<file path="src/rtl/alu_nibble_seq_pkg.sv">
// Shared definitions for the nibble-serial add/subtract sequencer:
// op encodings, sequencer states and the nibble size.
package alu_nibble_seq_pkg;

    localparam int NIBBLE = 4;

    localparam logic OP_ADD = 1'b0;
    localparam logic OP_SUB = 1'b1;

    typedef enum logic [1:0] {
        IDLE,
        RUN,
        DONE
    } seq_state_e;

    // Index counter width for a WIDTH-bit operand, never narrower than one bit.
    function automatic int idx_width(input int width);
        return (width / NIBBLE > 1) ? $clog2(width / NIBBLE) : 1;
    endfunction

endpackage

</file>
<file path="src/rtl/alu_nibble_seq_adder_4bit.sv">
// The existing 4-bit adder datapath that the sequencer time-shares
// across every nibble of an operation.
module adder_4bit (
    input  logic [3:0] a,
    input  logic [3:0] b,
    input  logic       cin,
    output logic [3:0] sum,
    output logic       cout
);

    assign {cout, sum} = {1'b0, a} + {1'b0, b} + {4'b0000, cin};

endmodule

</file>
<file path="src/rtl/alu_nibble_seq.sv">
// Multi-nibble add/subtract sequencer: one nibble per clock, LSB first,
// through a single shared 4-bit adder with a registered carry chain.
module alu_nibble_seq
    import alu_nibble_seq_pkg::*;
#(
    parameter int WIDTH = 16
) (
    input  logic             clk,
    input  logic             rst_n,
    input  logic             in_valid,
    output logic             in_ready,
    input  logic             op,
    input  logic [WIDTH-1:0] a,
    input  logic [WIDTH-1:0] b,
    output logic             out_valid,
    input  logic             out_ready,
    output logic [WIDTH-1:0] result,
    output logic             carry_out,
    output logic             overflow,
    output logic             zero
);

    localparam int NUM_NIB = WIDTH / NIBBLE;
    localparam int IDX_W   = idx_width(WIDTH);
    localparam logic [IDX_W-1:0] LAST_IDX = IDX_W'(NUM_NIB - 1);

    seq_state_e state_q, state_d;
    logic [IDX_W-1:0] idx_q, idx_d;
    logic             carry_q, carry_d;
    logic             op_q, op_d;
    logic [WIDTH-1:0] a_q, a_d;
    logic [WIDTH-1:0] b_q, b_d;
    logic [WIDTH-1:0] result_q, result_d;
    logic             carry_out_q, carry_out_d;
    logic             overflow_q, overflow_d;
    logic             zero_q, zero_d;
    logic             in_ready_q, in_ready_d;
    logic             out_valid_q, out_valid_d;

    logic [NIBBLE-1:0] nib_a;
    logic [NIBBLE-1:0] nib_b;
    logic [NIBBLE-1:0] nib_sum;
    logic              nib_cout;

    // Subtract reuses the adder: invert B here, the +1 comes from the carry seed.
    assign nib_a = a_q[NIBBLE*idx_q +: NIBBLE];
    assign nib_b = b_q[NIBBLE*idx_q +: NIBBLE] ^ {NIBBLE{op_q}};

    adder_4bit u_adder (
        .a   (nib_a),
        .b   (nib_b),
        .cin (carry_q),
        .sum (nib_sum),
        .cout(nib_cout)
    );

    always_comb begin
        state_d     = state_q;
        idx_d       = idx_q;
        carry_d     = carry_q;
        op_d        = op_q;
        a_d         = a_q;
        b_d         = b_q;
        result_d    = result_q;
        carry_out_d = carry_out_q;
        overflow_d  = overflow_q;
        zero_d      = zero_q;
        in_ready_d  = in_ready_q;
        out_valid_d = out_valid_q;

        case (state_q)
            IDLE: begin
                if (in_valid && in_ready_q) begin
                    a_d        = a;
                    b_d        = b;
                    op_d       = op;
                    idx_d      = '0;
                    carry_d    = op;
                    in_ready_d = 1'b0;
                    state_d    = RUN;
                end
            end
            RUN: begin
                result_d[NIBBLE*idx_q +: NIBBLE] = nib_sum;
                carry_d = nib_cout;
                idx_d   = idx_q + 1'b1;
                if (idx_q == LAST_IDX) begin
                    // Flags are latched here so they stay frozen for the whole DONE phase.
                    idx_d       = '0;
                    carry_out_d = nib_cout;
                    if (op_q == OP_ADD)
                        overflow_d = (a_q[WIDTH-1] == b_q[WIDTH-1]) &&
                                     (nib_sum[NIBBLE-1] != a_q[WIDTH-1]);
                    else
                        overflow_d = (a_q[WIDTH-1] != b_q[WIDTH-1]) &&
                                     (nib_sum[NIBBLE-1] != a_q[WIDTH-1]);
                    zero_d      = (result_d == '0);
                    out_valid_d = 1'b1;
                    state_d     = DONE;
                end
            end
            DONE: begin
                if (out_ready) begin
                    out_valid_d = 1'b0;
                    in_ready_d  = 1'b1;
                    state_d     = IDLE;
                end
            end
            default: begin
                state_d     = IDLE;
                out_valid_d = 1'b0;
                in_ready_d  = 1'b1;
            end
        endcase
    end

    always_ff @(posedge clk or negedge rst_n) begin
        if (!rst_n) begin
            state_q     <= IDLE;
            idx_q       <= '0;
            carry_q     <= 1'b0;
            op_q        <= OP_ADD;
            a_q         <= '0;
            b_q         <= '0;
            result_q    <= '0;
            carry_out_q <= 1'b0;
            overflow_q  <= 1'b0;
            zero_q      <= 1'b0;
            in_ready_q  <= 1'b1;
            out_valid_q <= 1'b0;
        end else begin
            state_q     <= state_d;
            idx_q       <= idx_d;
            carry_q     <= carry_d;
            op_q        <= op_d;
            a_q         <= a_d;
            b_q         <= b_d;
            result_q    <= result_d;
            carry_out_q <= carry_out_d;
            overflow_q  <= overflow_d;
            zero_q      <= zero_d;
            in_ready_q  <= in_ready_d;
            out_valid_q <= out_valid_d;
        end
    end

    assign in_ready  = in_ready_q;
    assign out_valid = out_valid_q;
    assign result    = result_q;
    assign carry_out = carry_out_q;
    assign overflow  = overflow_q;
    assign zero      = zero_q;

endmodule

</file>
<file path="config.mk">
export PLATFORM = ihp-sg13g2
export DESIGN_NAME = alu_nibble_seq
export DESIGN_NICKNAME = d
export VERILOG_FILES = /design/src/rtl/alu_nibble_seq_pkg.sv /design/src/rtl/alu_nibble_seq_adder_4bit.sv /design/src/rtl/alu_nibble_seq.sv
export SDC_FILE = /design/constraint.sdc
export NUM_CORES = 1
export LEC_CHECK = 0
export BUFFER_PORTS_ARGS = -buffer_cell sg13g2_buf_2
export CORE_MARGIN = 22
export CORE_UTILIZATION = 38
export DETAILED_ROUTE_END_ITERATION = 12
export SLEW_MARGIN = 20
export SYNTH_ARGS = -nofsm -noshare
export SYNTH_HDL_FRONTEND = slang
export SYNTH_SLANG_ARGS = --single-unit
</file>
<file path="constraint.sdc">
create_clock -name clk -period 1.5 [get_ports clk]
set_input_delay 0 -clock clk [delete_from_list [all_inputs] [get_ports clk]]
set_output_delay 0 -clock clk [all_outputs]
set_load 0.02 [all_outputs]
</file>
Word-level counts from Yosys, hierarchy flattened
Index checks and enable logic that the tools add are counted.
Cells by class
  muxes and demuxes: 17
  reduce and logical (&&, ||, !) cells: 12
  shift-type cells: 4
  add/subtract/negate cells: 4
  bitwise operators: 3
  eq/ne operators: 9
Operator list (number)
  $neg 4->34: 1
  $shift 4x34->16 const A: 1
  $shiftx 4x34->16: 1
  $shiftx 16x5->4: 2
  $bwmux 16: 1
  $logic_not 16->1: 1
  $mux 2: 5
  $reduce_and 3->1: 3
  $mux 1: 6
  $ne 2x2->1 const B: 3
  $pmux 1 s3: 2
  $pmux 2 s3: 1
  $reduce_and 2->1: 3
  $add 4x4->5: 1
  $add 5x1->5: 1
  $eq 2x2->1 const B: 2
  $pmux 2 s2: 1
  $xor 4x4->4: 1
  $logic_and 1x1->1: 3
  $add 2x1->2 const B: 1
  $eq 2x1->1 const B: 1
  $logic_not 2->1: 1
  $ne 1x1->1: 2
  $not 1->1: 2
  other kinds (3): 3
Word-level totals
  register bits after elaboration: 59
  logic and storage cells: 61
  output and inout port bits: 21

Depth between registers and ports, before layout
Gate-level depths: netlist of the first run.
  word-level depth: 7
  mapped depth: 10

Cells and area by module
Synthesis of the first run repeated with hierarchy kept, for this count alone.
Unflattened totals
  cells, all modules: 222
  area, all modules: 5268.8 um^2
Modules (own cells, without submodules)
  alu_nibble_seq: cells each 201, sequential area each 2890.3 um^2, instances 1, area an instance 5025.7 um^2
  adder_4bit: cells each 21, sequential area each 0.0 um^2, instances 1, area an instance 243.1 um^2

Worst setup path after synthesis of the first run
OpenSTA, ideal clock, no wires.
  path kind: reg2reg
  start: register idx_q[0]
  end: register overflow_q (netlist: overflow)
  arrival: 1433 ps
  library setup time: 122 ps
  path buffers: 1
  stages on the path, launching flop included: 11
  path slack: -55 ps
  path through: dfrbpq_1 > buf_16 > mux4_1 > and2_2 > o21ai_1 > a22oi_1 > a21oi_2 > a21oi_2 > xor2_1 > mux2_1 > a21oi_2
On the way
  word-level cells in the longest chain between the ends: 7
RTL lines
  start, declared: line alu_nibble_seq.sv:28  | logic [IDX_W-1:0] idx_q, idx_d;
  start signal, assigned: line alu_nibble_seq.sv:133  | idx_q <= idx_d;
  $shiftx 16x5->4: line alu_nibble_seq.sv:47  | assign nib_b = b_q[NIBBLE*idx_q +: NIBBLE] ^ {NIBBLE{op_q}};
  $xor 4x4->4: line alu_nibble_seq.sv:47
  $add 4x4->5: line alu_nibble_seq_adder_4bit.sv:11  | assign {cout, sum} = {1'b0, a} + {1'b0, b} + {4'b0000, cin};
  $add 5x1->5: line alu_nibble_seq_adder_4bit.sv:11
  $ne 1x1->1: line alu_nibble_seq.sv:93, alu_nibble_seq.sv:96
  $logic_and 1x1->1, on equally long branches: line alu_nibble_seq.sv:92, alu_nibble_seq.sv:95
  $mux 1: line alu_nibble_seq.sv:91  | if (op_q == OP_ADD)
  end signal, assigned: line alu_nibble_seq.sv:140  | overflow_q <= overflow_d;
  end, declared: line alu_nibble_seq.sv:35  | logic overflow_q, overflow_d;
Parallel ways exist; a longest one is shown, timed or not.
A chain may end at the register's enable or synchronous reset.

Worst setup path after layout of the first run
  start: register idx_q[0]
  end: register zero_q (netlist: zero)
On the way
  word-level cells in the longest chain between the ends: 7
RTL lines
  $shiftx 16x5->4: line alu_nibble_seq.sv:47
  $xor 4x4->4: line alu_nibble_seq.sv:47
  $add 4x4->5: line alu_nibble_seq_adder_4bit.sv:11
  $add 5x1->5: line alu_nibble_seq_adder_4bit.sv:11
  $shiftx 4x34->16: line alu_nibble_seq.sv:84  | result_d[NIBBLE*idx_q +: NIBBLE] = nib_sum;
  $bwmux 16: line alu_nibble_seq.sv:84
  $logic_not 16->1: line alu_nibble_seq.sv:97  | zero_d = (result_d == '0);
  end signal, assigned: line alu_nibble_seq.sv:141  | zero_q <= zero_d;
  end, declared: line alu_nibble_seq.sv:36  | logic zero_q, zero_d;
Parallel ways exist; a longest one is shown, timed or not.

==> results.sh, run 1 <==
export IMPL_status="finished, violations left"
export IMPL_violations="fanout limit, setup timing"
export IMPL_dieArea_um2=26400
export IMPL_final_common_cell="buf_2"
export IMPL_clockBufferDepth=2
export IMPL_synth_cell_type_count=27
export IMPL_min_path_type="input pin to register"
export IMPL_synth_cells=246
export IMPL_multiInputGateArea_um2=2250
export IMPL_vias=2301
export IMPL_tns_ns=-0.222
export IMPL_path_clk_slew_ns=0.03
export IMPL_drt_wirelength_per_cell_um=25.0
export IMPL_h_tree_depth=4
export IMPL_fanout_violations=1
export IMPL_syn_area_um2=5350
export IMPL_finalMaxSlewViolations=0
export IMPL_worst_path_buf_inv=1
export IMPL_path_class="register to register"
export IMPL_grtUsageTotal_pct=5.41
export IMPL_path_cells="mux4_1 > buf_1 > nor2b_2 > o21ai_1 > a22oi_1 > a21oi_2 > xnor2_1 > o21ai_1 > nand3_1 > o21ai_1"
export IMPL_die_h_um=163
export IMPL_ys_seq_area_share_pct=54.1
export IMPL_yosys_area_top_type="dfrbpq_1"
export IMPL_ys_warn_count=1
export IMPL_relSlewSlack_pct=84.7
export IMPL_drt_drc_violations_left=0
export IMPL_worstPathRequired_ns=1.70
export IMPL_wl_metal4_um=203
export IMPL_min_period_ns=1.55
export IMPL_avgSynthCellArea_um2=21.7
export IMPL_wirelength_um=10200
export IMPL_area_growth_pct=34.5
export IMPL_cts_tree="built"
export IMPL_die_x_um=163
export IMPL_final_hold_viol_count=0
export IMPL_setup_ws_ns=-0.0518
export IMPL_tightest_slew_ns=0.383
export IMPL_fmax_mhz=644
export IMPL_cts_root_buf="buf_4"
export IMPL_final_cell_mix="buf_2 (65), dfrbpq_1 (57), mux2_1 (48), buf_1 (46), dlygate4sd3_1 (36)"
export IMPL_port_buffer_count=57
export IMPL_metal3WireLength_um=4740
export IMPL_gp_congestion=0.519
export IMPL_drive_above_1_share_pct=23.2
export IMPL_metal2_length_um=5280
export IMPL_core_area_um2=13800
export IMPL_skew_ns=0.00418
export IMPL_drtPass1Iterations=4
export IMPL_cts_made_buffers=17
export IMPL_layout_nets=434
export IMPL_clock_latency_ns=0.33
export IMPL_first_iter_violations=95
export IMPL_critPathMaxFanout=5
export IMPL_start_util_pct=38.6
export IMPL_diodes=0
export IMPL_arrival_ns=1.76
export IMPL_grt_max_degree=17
export IMPL_grt_overflow=0
export IMPL_synth_ff_type="dfrbpq_1"
export IMPL_seq_area_um2=2890
export IMPL_synth_area_leaders="dfrbpq_1 (54%), mux2_1 (16%), mux4_1 (5.7%), o21ai_1 (3.2%), nand2_1 (2.4%)"
export IMPL_critical_path_slowest_cell="mux4_1"
export IMPL_cp_top_family="compound AO/OA/AOI/OAI gates"
export IMPL_setup_viol_count_final=11
export IMPL_worst_setup_path_end_kind="register"
export IMPL_tap_cells=0
export IMPL_final_antenna_net_count=0
export IMPL_rsz0062_at_grt="true"
export IMPL_vias_per_cell=5.63
export IMPL_finalCritPeriodShare_pct=103
export IMPL_fillCellCount=749
export IMPL_numClockSinks=59
export IMPL_cp_common_cell="o21ai_1"
export IMPL_synth_nets=283
export IMPL_crit_path_start_kind="register"
export IMPL_synth_top_area_share_pct=54.1
export IMPL_grt_pass1_vias=2451
export IMPL_grt_pass1_wl_um=15600
export IMPL_dp_hpwl_um=7580
export IMPL_antenna_found_initial=0
export IMPL_cap_violations=0
export IMPL_ioPinCount=58
export IMPL_ys_ff_latch=59
export IMPL_row_count=31
export IMPL_slowest_delay_ns=0.29
path summary, 6_finish.rpt:
path | slack (ns) | start | cells after the start | to
setup / recovery | -0.05 | idx_q[0] | 10 | zero
setup reg to reg | -0.05 | idx_q[0] | 10 | zero
max in group asynchronous | 0.73 | rst_n | 4 | a_q[10]
min in group asynchronous | 0.27 | rst_n | 2 | idx_q[0]
hold reg to reg | 0.29 | carry_out | 2 | carry_out
hold / removal | 0.22 | a[5] | 3 | a_q[5]
flip-flops by register name (all words and copies together), names as in the netlist:
name,cells
b_q,16
op_q,1
carry_out,1
idx_q,2
carry_q,1
zero,1
out_valid,1
in_ready,1
result,16
a_q,16
state_q,2
overflow,1
cells in the mapped netlist, drive strengths merged (3+ instances only):
master and number:
nor2b 4, and2 3, nor3 9, inv 13, mux4 8, a21o 3, nand2 18, nand2b 3
nand3 7, buf 8, xnor2 7, o21ai 19, a22oi 6, mux2 48, or2 4, nor2 10
a21oi 9, dfrbpq 59, xor2 5
per-layer routing:
| metal | global-route usage, % | share of wire [%] |
|---|---|---|
| Metal2 | 12.9 | 52 |
| Metal3 | 9.14 | 46 |
| Metal4 | 0 | 2.0 |
| Metal5 | 0 | 0 |
through the flow:
stage | std cells | worst slack [ns] | area [um2] | hold WS [ns] | utilization [%]
2_1_floorplan | 246 | -0.0413 | 5350 | 0.0956 | -
3_3_place_gp | 335 | -0.103 | 6040 | 0.172 | 43.6
3_5_place_dp | 335 | -0.129 | 6040 | 0.185 | 43.6
4_1_cts | 405 | -0.0605 | 7160 | 0.206 | 51.7
5_1_grt | 409 | -0.143 | 7190 | 0.195 | 52.0
6_report | 409 | -0.0518 | 7190 | 0.223 | 52.0
kinds of logic (layout without fill, tap and decap cells):
| family | count (synthesis) | after routing | synth area share [%] |
|---|---|---|---|
| flip-flops | 59 | 59 | 54.1 |
| multiplexers | 56 | 56 | 22.0 |
| XOR/XNOR | 12 | 12 | 3.26 |
| buffers and inverters | 21 | 184 | 3.87 |
| AO/OA/AOI/OAI | 37 | 37 | 6.99 |
| AND/OR/NAND/NOR | 61 | 61 | 9.81 |
tightest hold or removal path, cell delays in order:
cell           delay (ns)
dlygate4sd3_1        0.34
buf_2                0.07
mux2_1               0.08
area by class of cell:
class                      count  share of cell area (%)
timing repair buffer         140                    20.6
multi-input combinational    166                    31.3
sequential                    59                    40.3
clock buffer                  26                    6.36
inverter                      13                    1.01
clock inverter                 5                   0.379
repair_timing:
action | CTS | global route
endpoints found under the hold margin | 41 | 0
setup endpoints to repair | 12 | 16
hold buffers | 36 | 0
pin swaps | 11 | 5
gates cloned | 0 | 0
setup buffers | 3 | 5
gates resized for setup | 5 | 2
Power of run 1 is left out: the tool's default activity adds up to more than one toggle a clock period on the data nets, which glitch-free logic cannot reach.
==> inputs of run 2 (changes only) <==
==> constraint.sdc (replaced) <==
create_clock -name clk -period 1.34 [get_ports clk]
set_input_delay 0 -clock clk [delete_from_list [all_inputs] [get_ports clk]]
set_output_delay 0 -clock clk [all_outputs]
set_load 0.02 [all_outputs]
==> results.sh, run 2 (same netlist as run 1, synthesis figures left out) <==
export IMPL_dieArea_um2=26400
export IMPL_numClockSinks=59
export IMPL_path_depth=9
export IMPL_tns_ns=-2.34
export IMPL_antenna_found_initial=0
export IMPL_worst_setup_path_end_kind="register"
export IMPL_r2r_start="idx_q[0]"
export IMPL_gp_congestion=0.518
export IMPL_fmax_mhz=645
export IMPL_crit_start="idx_q[0]"
export IMPL_worst_path_buf_inv=0
export IMPL_seq_area_um2=2890
export IMPL_arrival_ns=1.76
export IMPL_reg2reg_depth=9
export IMPL_row_count=31
export IMPL_metal2_length_um=5450
export IMPL_path_cells="mux4_1 > and2_2 > o21ai_1 > a22oi_1 > a21oi_2 > a21oi_2 > xor2_1 > mux2_1 > a21oi_2"
export IMPL_critPathMaxFanout=4
export IMPL_setup_viol_count_final=16
export IMPL_tightest_slew_ns=0.266
export IMPL_layout_nets=464
export IMPL_hold_depth=3
export IMPL_min_period_ns=1.55
export IMPL_fanout_violations=1
export IMPL_status="finished, violations left"
export IMPL_fin_area_um2=7460
export IMPL_post_dp_cell_area_um2=6330
export IMPL_drive_above_1_share_pct=23.2
export IMPL_vias_per_cell=5.40
export IMPL_drt_drc_violations_left=0
export IMPL_cap_violations=0
export IMPL_final_antenna_net_count=0
export IMPL_clockBufferDepth=2
export IMPL_ioPinCount=58
export IMPL_die_x_um=163
export IMPL_violations="fanout limit, setup timing"
export IMPL_skew_ns=0.00549
export IMPL_metal3WireLength_um=4760
export IMPL_wl_metal4_um=80
export IMPL_worstPathRequired_ns=1.55
export IMPL_dp_hpwl_um=7700
export IMPL_vias=2369
export IMPL_path_clk_slew_ns=0.03
export IMPL_port_buffer_count=57
export IMPL_start_util_pct=38.6
export IMPL_tap_cells=0
export IMPL_wirelength_um=10300
export IMPL_r2r_end="overflow"
export IMPL_min_path_type="input pin to register"
export IMPL_finalMaxSlewViolations=0
export IMPL_cts_root_buf="buf_4"
export IMPL_crit_path_start_kind="register"
export IMPL_cts_made_buffers=17
export IMPL_grtUsageTotal_pct=5.59
export IMPL_critical_path_slowest_cell="mux4_1"
export IMPL_drt_wirelength_per_cell_um=23.4
export IMPL_cp_common_cell="a21oi_2"
export IMPL_setup_ws_ns=-0.211
export IMPL_core_area_um2=13800
export IMPL_rsz0062_at_grt="true"
export IMPL_crit_end="overflow"
export IMPL_first_iter_violations=77
export IMPL_grt_pass1_wl_um=16300
export IMPL_multiInputGateArea_um2=2270
export IMPL_relSlewSlack_pct=89.4
export IMPL_slowest_delay_ns=0.29
export IMPL_cts_tree="built"
export IMPL_diodes=0
export IMPL_drtPass1Iterations=4
export IMPL_area_growth_pct=39.5
export IMPL_fillCellCount=767
export IMPL_grt_max_degree=17
export IMPL_cp_top_family="compound AO/OA/AOI/OAI gates"
export IMPL_fin_cells=439
export IMPL_grt_overflow=0
export IMPL_clock_latency_ns=0.33
export IMPL_h_tree_depth=4
export IMPL_path_class="register to register"
export IMPL_dp_cells=369
export IMPL_die_h_um=163
export IMPL_regToRegSetupSlack_ns=-0.21
export IMPL_finalCritPeriodShare_pct=116
export IMPL_final_common_cell="buf_1"
export IMPL_final_hold_viol_count=0
export IMPL_grt_pass1_vias=2608
export IMPL_final_cell_mix="buf_1 (73), buf_2 (67), dfrbpq_1 (57), mux2_1 (48), dlygate4sd3_1 (36)"
==> run 2: routing by layer <==
metal / GRT usage (%) / share of wire, %
Metal3: 9.43 / 46
Metal5: 0 / 0
Metal2: 13.4 / 53
Metal4: 0 / 0.78
==> run 2: how the worst min path moves through the flow <==
stage               startpoint      to  slack [ns]
finish                    b[0]  b_q[0]        0.23
global placement            op    op_q        0.18
floorplan                rst_n  a_q[0]         0.1
global route              b[0]  b_q[0]        0.19
CTS                       a[1]  a_q[1]        0.20
detailed placement          op    op_q        0.18
==> run 2: worst register-to-register path, stage delays in order, from the launching register on <==
cell and delay, ns:
dfrbpq_2 0.24, mux4_1 0.29, and2_2 0.12, o21ai_1 0.09, a22oi_1 0.13, a21oi_2 0.11
a21oi_2 0.09, xor2_1 0.12, mux2_1 0.19, a21oi_2 0.06
==> run 2: timing repair <==
| item | CTS | global route |
|---|---|---|
| hold buffers | 36 | 0 |
| endpoints found under the hold margin | 40 | 0 |
| setup buffers | 5 | 1 |
| cloned | 0 | 0 |
| resized for setup | 3 | 8 |
| pin swaps | 4 | 2 |
| setup endpoints to repair | 16 | 21 |
==> run 2: layout make-up <==
cell class	instances	share of cell area, %
sequential	59	38.8
inverter	13	0.998
timing repair buffer	170	23.2
clock buffer	26	6.13
clock inverter	5	0.365
multi-input combinational	166	30.5
==> run 2: per-stage QoR <==
step	utilization (%)	hold slack [ns]	worst slack [ns]
final	53.9	0.226	-0.211
after global routing	53.9	0.192	-0.312
after CTS	53.8	0.196	-0.209
after detailed placement	45.7	0.180	-0.226
after global placement	45.7	0.183	-0.204
after floorplan	-	0.0956	-0.198
Power of run 2 is left out for the same reason.
==> inputs of run 3 (changes only) <==
--- a/config.mk
+++ b/config.mk
@@ -6,7 +6,7 @@
 export NUM_CORES = 1
 export LEC_CHECK = 0
 export BUFFER_PORTS_ARGS = -buffer_cell sg13g2_buf_2
-export CORE_MARGIN = 22
+export CORE_MARGIN = 30
 export CORE_UTILIZATION = 38
 export DETAILED_ROUTE_END_ITERATION = 12
 export SLEW_MARGIN = 20
==> results.sh, run 3 (same netlist as run 1, synthesis figures left out) <==
export IMPL_clockBufferDepth=2
export IMPL_drt_wirelength_per_cell_um=24.4
export IMPL_regToRegSetupSlack_ns=-0.22
export IMPL_drt_drc_violations_left=0
export IMPL_row_count=31
export IMPL_core_area_um2=13800
export IMPL_area_growth_pct=40.2
export IMPL_dp_hpwl_um=8280
export IMPL_grt_max_degree=17
export IMPL_finalMaxSlewViolations=0
export IMPL_use_metal3_pct=8.54
export IMPL_cts_tree="built"
export IMPL_metal3WireLength_um=5070
export IMPL_skew_ns=0.0102
export IMPL_first_iter_violations=103
export IMPL_violations="fanout limit, setup timing"
export IMPL_die_h_um=179
export IMPL_grt_pass1_wl_um=17300
export IMPL_dieArea_um2=31900
export IMPL_crit_path_start_kind="register"
export IMPL_setup_viol_count_final=16
export IMPL_fmax_mhz=640
export IMPL_path_class="register to register"
export IMPL_grt_overflow=0
export IMPL_finalCritPeriodShare_pct=117
export IMPL_antenna_found_initial=0
export IMPL_status="finished, violations left"
export IMPL_post_place_ws_ns=-0.245
export IMPL_grt_busiest_layer="Metal2"
export IMPL_wirelength_um=10900
export IMPL_port_buffer_count=57
export IMPL_final_hold_viol_count=0
export IMPL_fanout_violations=1
export IMPL_cts_made_buffers=17
export IMPL_vias=2400
export IMPL_vias_per_cell=5.36
export IMPL_cts_root_buf="buf_4"
export IMPL_grt_use_metal2_pct=11.4
export IMPL_gp_congestion=0.515
export IMPL_min_period_ns=1.56
export IMPL_clock_latency_ns=0.33
export IMPL_setup_ws_ns=-0.222
export IMPL_drive_above_1_share_pct=22.5
export IMPL_cap_violations=0
export IMPL_worstPathRequired_ns=1.55
export IMPL_path_clk_slew_ns=0.04
export IMPL_die_x_um=179
export IMPL_layout_nets=473
export IMPL_start_util_pct=38.6
export IMPL_tightest_slew_ns=0.283
export IMPL_seq_area_um2=2890
export IMPL_ioPinCount=58
export IMPL_final_antenna_net_count=0
export IMPL_min_path_type="input pin to register"
export IMPL_rsz0062_at_grt="true"
export IMPL_wl_metal4_um=128
export IMPL_tap_cells=0
export IMPL_final_common_cell="buf_1"
export IMPL_worst_setup_path_end_kind="register"
export IMPL_h_tree_depth=4
export IMPL_arrival_ns=1.77
export IMPL_drtPass1Iterations=4
export IMPL_grt_pass1_vias=2642
export IMPL_gr_usage_metal4_pct=0
export IMPL_grtUsageTotal_pct=4.92
export IMPL_final_cell_mix="buf_1 (79), buf_2 (71), dfrbpq_1 (57), mux2_1 (48), dlygate4sd3_1 (36)"
export IMPL_relSlewSlack_pct=88.7
export IMPL_numClockSinks=59
export IMPL_diodes=0
export IMPL_fillCellCount=734
export IMPL_critPathMaxFanout=4
export IMPL_multiInputGateArea_um2=2260
export IMPL_metal2_length_um=5740
==> run 3: cell types whose count changed in the layout (fill, tap and decap cells not counted) <==
| cell | change |
|---|---|
| a21oi_1 | +1 |
| a21oi_2 | -1 |
| buf_1 | +6 |
| buf_2 | +4 |
| buf_8 | -1 |
| inv_1 | +1 |
| inv_2 | -1 |
| nor2_1 | +1 |
| nor2_2 | -1 |
| nor3_1 | +1 |
| nor3_2 | -1 |
==> run 3: area by class of cell <==
cell class	count	share of cell area, %
flip-flops and latches	59	38.6
multi-input cells	166	30.1
repair buffers	179	23.8
clock buffers	26	6.10
inverters	13	0.969
clock inverters	5	0.363
==> run 3: through the flow <==
step / hold WS (ns) / instance area (um2) / TNS (ns) / cells / utilization, %
after floorplan: 0.0956 / 5350 / -0.669 / 246 / -
after global placement: 0.179 / 6310 / -2.36 / 369 / 45.6
after detailed placement: 0.184 / 6310 / -2.76 / 369 / 45.6
after CTS: 0.201 / 7460 / -2.60 / 446 / 53.9
after global routing: 0.189 / 7490 / -4.24 / 448 / 54.2
final: 0.214 / 7490 / -2.52 / 448 / 54.2
==> run 3: routing by layer <==
| layer | vias up | share of wire, % |
|---|---|---|
| Metal1 | 1321 | - |
| Metal5 | - | 0 |
| Metal4 | 0 | 1.2 |
| Metal2 | 1044 | 52 |
| Metal3 | 35 | 46 |
==> run 3: worst max-delay path, cell delays in order, from the launching register on <==
cell and delay (ns):
dfrbpq_2 0.23, mux4_1 0.29, and2_2 0.12, o21ai_1 0.09, a22oi_1 0.13, a21oi_2 0.11, a21oi_2 0.10, xor2_1 0.12
mux2_1 0.19, a21oi_2 0.06
==> run 3: path summary, 6_finish.rpt <==
| path | from | endpoint | cells past startpoint |
|---|---|---|---|
| max | idx_q[0] | overflow | 9 |
| min | op | op_q | 4 |
| max reg2reg | idx_q[0] | overflow | 9 |
| min reg2reg | carry_out | carry_out | 2 |
| max in group asynchronous | rst_n | result[13] | 4 |
| min in group asynchronous | rst_n | b_q[13] | 2 |
==> run 3: repair_timing <==
action / CTS / global route
endpoints found under the setup margin: 16 / 20
endpoints found under the hold margin: 38 / 0
pin swaps: 6 / 5
resized for setup: 2 / 6
hold buffers: 36 / 0
setup buffers: 10 / 3
Power of run 3 is left out for the same reason.
